<file path="src/rtl/instr_stream_encoder_pkg.sv">
// Processor-wide ISA definitions: opcodes, instruction formats and field positions.
// Shared by the control decoder and the instruction stream encoder.
package instr_stream_encoder_pkg;

    localparam logic [4:0] OP_RTYPE = 5'b00000;
    localparam logic [4:0] OP_J     = 5'b00001;
    localparam logic [4:0] OP_BNE   = 5'b00010;
    localparam logic [4:0] OP_JAL   = 5'b00011;
    localparam logic [4:0] OP_JR    = 5'b00100;
    localparam logic [4:0] OP_ADDI  = 5'b00101;
    localparam logic [4:0] OP_BLT   = 5'b00110;
    localparam logic [4:0] OP_SW    = 5'b00111;
    localparam logic [4:0] OP_LW    = 5'b01000;
    localparam logic [4:0] OP_SETX  = 5'b10101;
    localparam logic [4:0] OP_BEX   = 5'b10110;

    typedef enum logic [1:0] {FMT_R, FMT_I, FMT_JI, FMT_JII} fmt_e;

    localparam int OPC_LSB   = 27;
    localparam int RD_LSB    = 22;
    localparam int RS_LSB    = 17;
    localparam int RT_LSB    = 12;
    localparam int SHAMT_LSB = 7;
    localparam int ALUOP_LSB = 2;

    typedef struct packed {
        fmt_e fmt;
        logic legal;
    } fmt_info_t;

    function automatic fmt_info_t fmt_of(input logic [4:0] op);
        fmt_info_t info;
        info.fmt   = FMT_R;
        info.legal = 1'b1;
        case (op)
            OP_RTYPE:                              info.fmt = FMT_R;
            OP_BNE, OP_ADDI, OP_BLT, OP_SW, OP_LW: info.fmt = FMT_I;
            OP_J, OP_JAL, OP_SETX, OP_BEX:         info.fmt = FMT_JI;
            OP_JR:                                 info.fmt = FMT_JII;
            default:                               info.legal = 1'b0;
        endcase
        return info;
    endfunction

endpackage

</file>
<file path="src/rtl/instr_field_pack.sv">
// Combinational packer: opcode plus instruction fields -> 32-bit instruction word.
// Unsupported opcodes produce a zero word (nop) and raise o_illegal.
module instr_field_pack
    import instr_stream_encoder_pkg::*;
(
    input  logic [4:0]  i_opcode,
    input  logic [4:0]  i_rd,
    input  logic [4:0]  i_rs,
    input  logic [4:0]  i_rt,
    input  logic [4:0]  i_shamt,
    input  logic [4:0]  i_aluop,
    input  logic [16:0] i_imm,
    input  logic [26:0] i_target,
    output logic [31:0] o_word,
    output logic        o_illegal
);

    fmt_info_t w_info;

    assign w_info = fmt_of(i_opcode);

    always_comb begin
        // NOTE: every output gets a default before the case so no path leaves a latch.
        o_word    = 32'h0;
        o_illegal = ~w_info.legal;
        if (w_info.legal) begin
            o_word = 32'(i_opcode) << OPC_LSB;
            case (w_info.fmt)
                FMT_R:   o_word = o_word | (32'(i_rd) << RD_LSB) | (32'(i_rs) << RS_LSB)
                                         | (32'(i_rt) << RT_LSB) | (32'(i_shamt) << SHAMT_LSB)
                                         | (32'(i_aluop) << ALUOP_LSB);
                FMT_I:   o_word = o_word | (32'(i_rd) << RD_LSB) | (32'(i_rs) << RS_LSB)
                                         | 32'(i_imm);
                FMT_JI:  o_word = o_word | 32'(i_target);
                FMT_JII: o_word = o_word | (32'(i_rd) << RD_LSB);
                default: o_word = 32'h0;
            endcase
        end
    end

endmodule

</file>
<file path="src/rtl/instr_stream_encoder.sv">
// Loader-side encoder: accepts instruction-field beats and writes packed words
// sequentially into imem through a registered write port, one cycle after acceptance.
module instr_stream_encoder
    import instr_stream_encoder_pkg::*;
#(
    parameter int ADDR_W = 12,
    parameter int DEPTH  = 4096
) (
    input  logic              clock,
    input  logic              reset,
    input  logic              start,
    input  logic              in_valid,
    output logic              in_ready,
    input  logic [4:0]        in_opcode,
    input  logic [4:0]        in_rd,
    input  logic [4:0]        in_rs,
    input  logic [4:0]        in_rt,
    input  logic [4:0]        in_shamt,
    input  logic [4:0]        in_aluop,
    input  logic [16:0]       in_imm,
    input  logic [26:0]       in_target,
    input  logic              in_last,
    output logic              imem_wren,
    output logic [ADDR_W-1:0] imem_addr,
    output logic [31:0]       imem_data,
    output logic              busy,
    output logic              done,
    output logic              err_illegal,
    output logic              err_full,
    output logic [ADDR_W:0]   word_count
);

    typedef enum logic [1:0] {ST_IDLE, ST_LOAD, ST_DONE} state_e;

    localparam logic [ADDR_W-1:0] LAST_ADDR = ADDR_W'(DEPTH - 1);

    state_e            r_state;
    logic [ADDR_W-1:0] r_ptr;
    logic [ADDR_W:0]   r_word_count;
    logic              r_in_ready;
    logic              r_wren;
    logic [ADDR_W-1:0] r_addr;
    logic [31:0]       r_data;
    logic              r_busy;
    logic              r_done;
    logic              r_err_illegal;
    logic              r_err_full;

    logic [31:0]       w_word;
    logic              w_illegal;
    logic              w_accept;
    logic              w_at_end;

    instr_field_pack u_pack (
        .i_opcode  (in_opcode),
        .i_rd      (in_rd),
        .i_rs      (in_rs),
        .i_rt      (in_rt),
        .i_shamt   (in_shamt),
        .i_aluop   (in_aluop),
        .i_imm     (in_imm),
        .i_target  (in_target),
        .o_word    (w_word),
        .o_illegal (w_illegal)
    );

    assign w_accept = in_valid && r_in_ready;
    assign w_at_end = (r_ptr == LAST_ADDR);

    // NOTE: all state updates use non-blocking assignments so every register samples pre-edge values.
    always_ff @(posedge clock) begin
        if (reset) begin
            r_state       <= ST_IDLE;
            r_ptr         <= '0;
            r_word_count  <= '0;
            r_in_ready    <= 1'b0;
            r_wren        <= 1'b0;
            r_addr        <= '0;
            r_data        <= 32'h0;
            r_busy        <= 1'b0;
            r_done        <= 1'b0;
            r_err_illegal <= 1'b0;
            r_err_full    <= 1'b0;
        end else begin
            r_wren <= 1'b0;
            case (r_state)
                ST_IDLE, ST_DONE: begin
                    if (start) begin
                        r_state       <= ST_LOAD;
                        r_ptr         <= '0;
                        r_word_count  <= '0;
                        r_err_illegal <= 1'b0;
                        r_err_full    <= 1'b0;
                        r_in_ready    <= 1'b1;
                        r_busy        <= 1'b1;
                        r_done        <= 1'b0;
                    end
                end
                ST_LOAD: begin
                    if (w_accept) begin
                        r_wren        <= 1'b1;
                        r_addr        <= r_ptr;
                        r_data        <= w_word;
                        r_word_count  <= r_word_count + (ADDR_W + 1)'(1);
                        r_err_illegal <= r_err_illegal | w_illegal;
                        // The pointer saturates at the last address; the session ends there anyway.
                        if (!w_at_end) begin
                            r_ptr <= r_ptr + ADDR_W'(1);
                        end
                        if (in_last || w_at_end) begin
                            r_state    <= ST_DONE;
                            r_in_ready <= 1'b0;
                            r_busy     <= 1'b0;
                            r_done     <= 1'b1;
                            r_err_full <= !in_last;
                        end
                    end
                end
                default: begin
                    r_state    <= ST_IDLE;
                    r_in_ready <= 1'b0;
                    r_busy     <= 1'b0;
                    r_done     <= 1'b0;
                end
            endcase
        end
    end

    assign in_ready    = r_in_ready;
    assign imem_wren   = r_wren;
    assign imem_addr   = r_addr;
    assign imem_data   = r_data;
    assign busy        = r_busy;
    assign done        = r_done;
    assign err_illegal = r_err_illegal;
    assign err_full    = r_err_full;
    assign word_count  = r_word_count;

endmodule

</file>
<file path="config.mk">
export PLATFORM = asap7
export DESIGN_NAME = instr_stream_encoder
export DESIGN_NICKNAME = d
export VERILOG_FILES = /design/src/rtl/instr_stream_encoder_pkg.sv /design/src/rtl/instr_field_pack.sv /design/src/rtl/instr_stream_encoder.sv
export SDC_FILE = /design/constraint.sdc
export NUM_CORES = 1
export LEC_CHECK = 0
export ABC_AREA = 0
export ABC_CLOCK_PERIOD_IN_PS = 350
export BUFFER_PORTS_ARGS = -buffer_cell BUFx2_ASAP7_75t_R
export CAP_MARGIN = 20
export CORE_ASPECT_RATIO = 0.9
export CORE_MARGIN = 1
export CORE_UTILIZATION = 44
export CORNER = TC
export CTS_BUF_LIST = BUFx8_ASAP7_75t_R
export DETAILED_ROUTE_END_ITERATION = 6
export PLACE_DENSITY = 0.71
export SLEW_MARGIN = 10
export SYNTH_ARGS = -nofsm -noshare
export SYNTH_HDL_FRONTEND = slang
export SYNTH_SLANG_ARGS = --single-unit
</file>
<file path="constraint.sdc">
# times in ps, capacitances in fF
create_clock -name clock -period 350 [get_ports clock]
set_input_delay 35 -clock clock [delete_from_list [all_inputs] [get_ports clock]]
set_output_delay 35 -clock clock [all_outputs]
set_load 5 [all_outputs]
</file>
== Word level (Yosys, flattened, before mapping) ==
Cells that the tools add are included.

* Output and inout bits: 63
* Input port bits: 79
* Flip-flop bits (word level): 76
* Word-level logic and storage cells: 88

* Bitwise logic cells: 10
* Reductions and logical operators: 17
* Add/subtract/negate cells: 2
* Equal/unequal tests: 20
* Muxes and demuxes: 29

{| class="wikitable"
|+ Operators with widths
! kind !! count
|-
| $pmux 32 s4 || 1
|-
| $or 32x17->32 || 2
|-
| $or 32x27->32 || 2
|-
| $mux 12 || 3
|-
| $mux 32 || 1
|-
| $or 32x12->32 || 1
|-
| $or 32x22->32 || 1
|-
| $or 32x7->32 || 1
|-
| $mux 13 || 2
|-
| $pmux 13 s2 || 1
|-
| $pmux 12 s2 || 1
|-
| $eq 5x3->1 const B || 4
|-
| $add 13x1->13 const B || 1
|-
| $add 12x1->12 const B || 1
|-
| $eq 12x12->1 const B || 1
|-
| $mux 1 || 11
|-
| $reduce_or 11->1 || 1
|-
| $eq 5x2->1 const B || 2
|-
| $eq 5x5->1 const B || 2
|-
| $ne 2x2->1 const B || 4
|-
| $pmux 1 s2 || 4
|-
| $reduce_and 4->1 || 2
|-
| $eq 2x2->1 const B || 3
|-
| $mux 2 || 3
|-
| 18 further kinds || 23
|}

== Depth between registers and ports, before layout ==
Gate-level depths: netlist of run 1.

* Word-level depth: 7
* Depth in mapped cells: 8
* Gate-level depth less buffers: 6

== By module ==
A second synthesis of run 1 with hierarchy kept.

* Cell total of the unflattened synthesis: 498
* Area total of the unflattened synthesis: 61.426 um^2

{| class="wikitable"
|+ Modules (own cells, without submodules)
! module !! cells each !! times used !! area an instance (um^2) !! sequential area each (um^2)
|-
| instr_stream_encoder || 386 || 1 || 49.659 || 21.578
|-
| instr_field_pack || 112 || 1 || 11.766 || 0.000
|}

== Worst setup path before layout of run 1 ==
No wires, ideal clock.

* Kind: reg2reg
* From: register r_ptr[0]
* To: register r_ptr[5]
* Period minus slack after synthesis: 323.6 ps
* Path buffers: 0
* Library setup time: 19.5 ps
* Data required time: 330.5 ps
* Arrival time: 304.1 ps
* Setup slack: 26.4 ps
* Cell stages (with the launch flop): 7
* Cells stage by stage: DFFHQNx1 -> OR5x1 -> OR5x1 -> AOI21x1 -> AOI21x1 -> OA33x2 -> INVx1

* Cells in the longest elaborated chain, start to end: 4
* Elaborated cells on any way between the ends: 7
* Those cells by class: 1 x add/sub; 2 x eq/ne; 3 x mux; 1 x reduce/logical

{| class="wikitable"
|+ RTL lines
! element !! line !! source
|-
| start, declared || instr_stream_encoder.sv:38 || <nowiki>logic [ADDR_W-1:0] r_ptr;</nowiki>
|-
| start signal, assigned || instr_stream_encoder.sv:108 || <nowiki>r_ptr <= r_ptr + ADDR_W'(1);</nowiki>
|-
| $add 12x1->12 || instr_stream_encoder.sv:108 ||
|-
| $mux 12 || instr_stream_encoder.sv:107 || <nowiki>if (!w_at_end) begin</nowiki>
|-
| $mux 12 || instr_stream_encoder.sv:100 || <nowiki>if (w_accept) begin</nowiki>
|-
| $pmux 12 s2 || instr_stream_encoder.sv:86 || <nowiki>case (r_state)</nowiki>
|}

Parallel ways exist; a longest one is shown, timed or not. The select of a mux whose other input is x is not followed.
A chain may end at the register's enable or synchronous reset.

== Worst setup path in the final report of run 1 ==
* From: register r_word_count[2], in the netlist word_count[2]
* To: register r_word_count[12], in the netlist word_count[12]

* Cells in the longest elaborated chain, start to end: 3

{| class="wikitable"
|+ RTL lines
! element !! line !! source
|-
| start, declared || instr_stream_encoder.sv:39 || <nowiki>logic [ADDR_W:0] r_word_count;</nowiki>
|-
| start signal, assigned || instr_stream_encoder.sv:104 || <nowiki>r_word_count <= r_word_count + (ADDR_W + 1)'(1);</nowiki>
|-
| $add 13x1->13 || instr_stream_encoder.sv:104 ||
|-
| $mux 13 || instr_stream_encoder.sv:100 ||
|-
| $pmux 13 s2 || instr_stream_encoder.sv:86 ||
|}

No other way between the ends. The select of a mux whose other input is x is not followed.

==> flow_metrics.env, run 1 <==
export IMPL_hold_buffers=0
export IMPL_die_area_um2=173
export IMPL_grt_use_m2_pct=20.7
export IMPL_cts_resized=0
export IMPL_netlist_instances=447
export IMPL_cp_arrival_ps=362
export IMPL_p_sw_share_pct=26.2
export IMPL_synthesis_area_um2=54.6
export IMPL_mostFrequentLayoutCells="141 x BUFx2, 91 x INVx1, 74 x DFFHQNx1, 28 x AND2x2, 24 x AO21x1"
export IMPL_p_per_area_nw_per_um2=8170
export IMPL_clk_pin_slew_ps=15
export IMPL_cts_buffers=9
export IMPL_start_kind="flop"
export IMPL_synth_async_reset_ratio_pct=0
export IMPL_m3_length_um=567
export IMPL_pwr_share_seq_pct=47.0
export IMPL_setup_viol=0
export IMPL_path_class="flop to flop"
export IMPL_initial_core_util_pct=45.6
export IMPL_avgSynthCellArea_um2=0.122
export IMPL_hp_class="primary input to flop"
export IMPL_ios=142
export IMPL_endpoint_kind="flop"
export IMPL_rows=38
export IMPL_use_m3_pct=16.5
export IMPL_finClkSkew_ps=3.11
export IMPL_reg2reg_setup_slack_ps=30
export IMPL_drc=0
export IMPL_critical_path_max_stage_delay_ps=64
export IMPL_design_core_area_um2=120
export IMPL_antennaDiodeCount=0
export IMPL_timing_fmax_ghz=3.12
export IMPL_syn_num_nets=526
export IMPL_wl_m4_um=118
export IMPL_grt_max_degree=33
export IMPL_setup_tns_ps=0
export IMPL_min_to="imem_data[9]"
export IMPL_layout_commonest_cell="BUFx2"
export IMPL_worstSkewPairLatency_ps=54
export IMPL_reg2reg_depth=6
export IMPL_cap_violations=0
export IMPL_cts_setup_buffers=0
export IMPL_num_fill_cells=675
export IMPL_gp_congestion=0.570
export IMPL_grt_pass1_wl_mm=2.04
export IMPL_syn_to_final_growth_pct=26.0
export IMPL_power_leakage_nw=63.6
export IMPL_wl_m2_um=510
export IMPL_port_buffers=141
export IMPL_grt_usage_pct=8.97
export IMPL_h_tree_depth=3
export IMPL_hp_start="in_shamt[2]"
export IMPL_synth_flop_cell="DFFHQNx1"
export IMPL_critPathRequiredTime_ps=391
export IMPL_gr_total_overflow=0
export IMPL_ys_warn_count=1
export IMPL_setup_slack_ps=29.7
export IMPL_fin_crit_sh_pct=91.5
export IMPL_drtIter0Drc=178
export IMPL_grt_util_m4_pct=2.85
export IMPL_p_switching_uw=147
export IMPL_yosysUniqueCellTypes=30
export IMPL_pwr_share_clk_pct=36.0
export IMPL_ys_seq_area_share_pct=39.5
export IMPL_ant_nets=0
export IMPL_layout_nets=667
export IMPL_tightestPinTransition_ps=114
export IMPL_via_per_inst=6.87
export IMPL_drt_wl_total_mm=1.27
export IMPL_timing_rr_start="word_count[2]"
export IMPL_fin_crit_ps=320
export IMPL_drive_gt1_share_pct=42.2
export IMPL_critPathSlowestCell="OR5x1"
export IMPL_intPower_uw=415
export IMPL_path_cells="OR5x1 > OR5x1 > OR3x1 > OR3x1 > XNOR2x2 > AND2x2"
export IMPL_dieWidth_um=13.7
export IMPL_grt_pass1_vias=4323
export IMPL_relSlewSlack_pct=64.3
export IMPL_vdd_drop_max_mv=2.64
export IMPL_cts_tree="built"
export IMPL_dpl_hpwl_um=952
export IMPL_finalHoldViolCount=0
export IMPL_cts_max_path_buffers=2
export IMPL_clockRootBuffer="BUFx8"
export IMPL_synth_seq_cells=74
export IMPL_rr_endpoint="word_count[12]"
export IMPL_die_h_um=12.6
export IMPL_busiest_layer="M2"
export IMPL_rsz0062_at_grt="false"
export IMPL_dp_slack_ps=28.4
export IMPL_status="complete, no violations"
export IMPL_first_pass_iters=4
export IMPL_comb_power_share_pct=17.0
export IMPL_cp_max_fo=5
export IMPL_maxSlewViolCount=0
export IMPL_clock_sinks=74
export IMPL_wl_per_cell_um=1.90
export IMPL_min_path_cells=2
export IMPL_dr_total_vias=4599
==> metal layers <==
layer  up-vias  part of all wire (%)
M4          91                   9.3
M3         319                    45
M2        2362                    40
M1        1827                     -
M5           0                   5.7
M7           -                     0
M6           0                     0
==> sequential cells by signal, indices dropped and copies added (netlist names) <==
signal	cells
imem_data	32
word_count	13
imem_addr	12
r_ptr	12
r_state	2
err_full	1
err_illegal	1
imem_wren	1
==> logic make-up after synthesis <==
family,Yosys count,synth area share (%)
buffers and inverters,119,11.0
AOI/OAI and AO/OA,126,27.7
and+or+nand+nor,125,20.9
DFF,74,39.5
xor gates and xnor gates,3,0.881
==> worst max-delay path, delay by kind of cell (launching register included) <==
family                    cells  cell delay (ps)
and+or+nand+nor               5              216
DFF                           1               62
xor gates and xnor gates      1               29
==> cell type report <==
type	count	area (um^2)	area share (%)
timing repair buffer	158	11.8	17.1
inverter	91	3.98	5.79
sequential	74	21.6	31.4
multi-input combinational	254	27.0	39.2
clock buffer	11	1.92	2.80
clock inverter	5	0.335	0.487
tap	76	2.22	3.22
==> metrics by stage <==
step	power (mW)	cells	cell area (um^2)	utilization, %	hold WS [ps]
6_report	0.562	669	68.8	57.5	8.66
2_1_floorplan	0.338	447	54.6	-	49.0
3_3_place_gp	0.367	653	66.5	55.6	65.3
5_1_grt	0.578	669	68.8	57.5	5.50
3_5_place_dp	0.367	653	66.5	55.6	65.7
4_1_cts	0.565	669	68.8	57.5	6.80
==> how the worst max path moves through the flow <==
stage                       start              to  slack, ps
finish              word_count[2]  word_count[12]         30
global route        word_count[2]  word_count[12]         23
CTS                 word_count[2]  word_count[12]         31
detailed placement  word_count[2]  word_count[12]         28
global placement    word_count[2]  word_count[12]         32
floorplan                r_ptr[0]        r_ptr[5]         26
==> Yosys cell counts, drive strengths merged, types with 3 or more instances <==
master   n  area share, %
OA21    11            2.1
AO221   19            5.1
AO21    24            3.8
OAI21    5            1.1
OR4     11            2.1
OR3     18            2.9
AND2    28            4.5
AO32    11            2.3
NAND2   18            2.9
NOR2    21            3.4
INV     91            7.3
OA211   19            4.1
OR5      5            1.1
AND4     3           0.56
OR2      7            1.1
OA33     3           0.80
BUF     28            3.7
AO22    20            4.8
AND3    13            2.1
AOI21    8            1.7
DFFHQN  74             40
==> power by group through the flow <==
stage	registers, mW	logic [mW]	clock network (mW)
global route	0.264	0.100	0.214
floorplan	0.272	0.0660	0
CTS	0.264	0.0957	0.206
global placement	0.272	0.0947	0
detailed placement	0.272	0.0953	0
finish	0.264	0.0957	0.202
Power figures use the tool's default switching activity.
==> run 2, diff against run 1 <==
Settings changed: ABC_AREA 0 to 1, PLACE_DENSITY 0.71 to 0.69.
==> flow_metrics.env, run 2 <==
export IMPL_status="complete, no violations"
export IMPL_design_core_area_um2=152
export IMPL_maxSlewViolCount=0
export IMPL_cts_buffers=9
export IMPL_mostFrequentLayoutCells="141 x BUFx2, 96 x INVx1, 75 x NAND2x1, 74 x DFFHQNx1"
export IMPL_synth_flop_cell="DFFHQNx1"
export IMPL_first_pass_iters=4
export IMPL_cts_setup_buffers=0
export IMPL_synth_seq_cells=74
export IMPL_m3_length_um=652
export IMPL_h_tree_depth=3
export IMPL_tightestPinTransition_ps=126
export IMPL_synth_commonest_cells="96 x INVx1, 75 x NAND2x1, 74 x DFFHQNx1, 54 x AO21x1, 54 x NOR2x1"
export IMPL_clock_sinks=74
export IMPL_fin_cells=812
export IMPL_yosys_top_cells_area="DFFHQNx1 32%, NAND2x1 9.7%, AOI21x1 8.1%"
export IMPL_layout_nets=800
export IMPL_syn_num_nets=662
export IMPL_dp_cells=796
export IMPL_drtIter0Drc=61
export IMPL_cts_tree="built"
export IMPL_dpl_hpwl_mm=1.17
export IMPL_synth_top_area_cell="DFFHQNx1"
export IMPL_placed_cell_area_um2=79.7
export IMPL_vdd_drop_max_mv=2.89
export IMPL_relSlewSlack_pct=60.6
export IMPL_finalHoldViolCount=0
export IMPL_gr_total_overflow=0
export IMPL_hp_class="primary input to flop"
export IMPL_synth_async_reset_ratio_pct=0
export IMPL_die_area_um2=208
export IMPL_cp_max_fo=10
export IMPL_layout_commonest_cell="BUFx2"
export IMPL_post_route_util_pct=54.0
export IMPL_wl_m4_um=130
export IMPL_via_per_inst=6.34
export IMPL_largest_reg_flops=32
export IMPL_die_h_um=13.8
export IMPL_critPathRequiredTime_ps=396
export IMPL_dieWidth_um=15.1
export IMPL_yosysMostFrequentCell="INVx1"
export IMPL_ys_seq_area_share_pct=31.8
export IMPL_cts_max_path_buffers=2
export IMPL_cp_arrival_ps=379
export IMPL_wl_per_cell_um=1.77
export IMPL_cts_resized=0
export IMPL_cap_violations=0
export IMPL_grt_max_degree=28
export IMPL_setup_viol=0
export IMPL_port_buffers=141
export IMPL_wl_m2_um=561
export IMPL_synth_simple_area_share_pct=28.9
export IMPL_synth_compound_area_share_pct=28.4
export IMPL_worstSkewPairLatency_ps=54
export IMPL_gp_congestion=0.568
export IMPL_clk_pin_slew_ps=17
export IMPL_dr_total_vias=5147
export IMPL_avgSynthCellArea_um2=0.116
export IMPL_synthesis_area_um2=67.9
export IMPL_ant_nets=0
export IMPL_ios=142
export IMPL_fin_crit_sh_pct=95.3
export IMPL_setup_tns_ps=0
export IMPL_synth_top_area_share_pct=31.8
export IMPL_path_class="flop to flop"
export IMPL_grt_pass1_vias=5079
export IMPL_rows=43
export IMPL_syn_to_final_growth_pct=20.7
export IMPL_start_kind="flop"
export IMPL_grt_usage_pct=8.67
export IMPL_finClkSkew_ps=3.58
export IMPL_ys_warn_count=1
export IMPL_power_leakage_nw=74.1
export IMPL_clockRootBuffer="BUFx8"
export IMPL_synth_xor_area_share_pct=0.472
export IMPL_antennaDiodeCount=0
export IMPL_initial_core_util_pct=44.8
export IMPL_p_per_area_nw_per_um2=7410
export IMPL_rsz0062_at_grt="false"
export IMPL_design_area_um2=82.0
export IMPL_fin_crit_ps=334
export IMPL_synth_comb_area_leader="simple AND/OR/NAND/NOR gates"
export IMPL_yosysUniqueCellTypes=28
export IMPL_synthAdderAreaFrac_pct=0
export IMPL_drive_gt1_share_pct=32.5
export IMPL_hold_buffers=0
export IMPL_drt_wl_total_mm=1.44
export IMPL_timing_fmax_ghz=3.00
export IMPL_drc=0
export IMPL_endpoint_kind="flop"
export IMPL_grt_pass1_wl_mm=2.35
export IMPL_netlist_instances=583
export IMPL_design_power_total_uw=607
==> run 2: power by group <==
part	switching [mW]	internal (mW)
registers	0.00424	0.262
clock network	0.0984	0.105
logic	0.0859	0.0518
==> run 2: final timing paths <==
| path | start | endpoint | slack [ps] | cells after the start |
|---|---|---|---|---|
| worst max-delay path | r_state[0] | r_ptr[5] | 16 | 8 |
| worst min-delay path | reset | word_count[4] | 2 | 2 |
| worst max register to register | r_state[0] | r_ptr[5] | 16 | 8 |
| worst min register to register | imem_addr[8] | imem_addr[8] | 53 | 1 |
==> run 2: metrics by stage <==
step                hold WS, ps  worst slack, ps
floorplan                  46.2             46.5
CTS                        1.47             16.8
detailed placement         53.1             21.4
global placement           52.6             28.7
finish                     2.12             16.5
global route               1.22             2.19
==> run 2: cell type report <==
cell class              count  area [um^2]
clock buffers              10         1.75
clock inverters             6        0.496
fillers                   826         69.8
inverters                 102         4.55
multi-input cells         376         39.3
flip-flops and latches     74         21.6
well taps                  86         2.51
repair buffers            158         11.8
==> run 2: cells by family (layout without fill, tap and decap cells) <==
family,Yosys count,count (layout)
simple gates,192,192
compound gates,182,182
buf+inv,133,276
flops,74,74
xor+xnor,2,2
==> run 2: metal layers <==
| metal | vias to the layer above | track usage [%] | part of all wire [%] |
|---|---|---|---|
| M1 | 2134 | - | - |
| M2 | 2634 | 19.6 | 39 |
| M3 | 278 | 15.7 | 45 |
| M4 | 101 | 3.04 | 9.0 |
| M5 | 0 | 4.35 | 6.7 |
| M6 | 0 | 0 | 0 |
| M7 | - | 0 | 0 |
==> run 2: worst max-delay path, cell delays in order, from the launching register on <==
cell      delay (ps)
DFFHQNx1          67
INVx2             23
AND3x1            59
NOR2x1            26
INVx1             44
OAI21x1           27
BUFx3             39
NAND3x1           22
AOI21x1           15
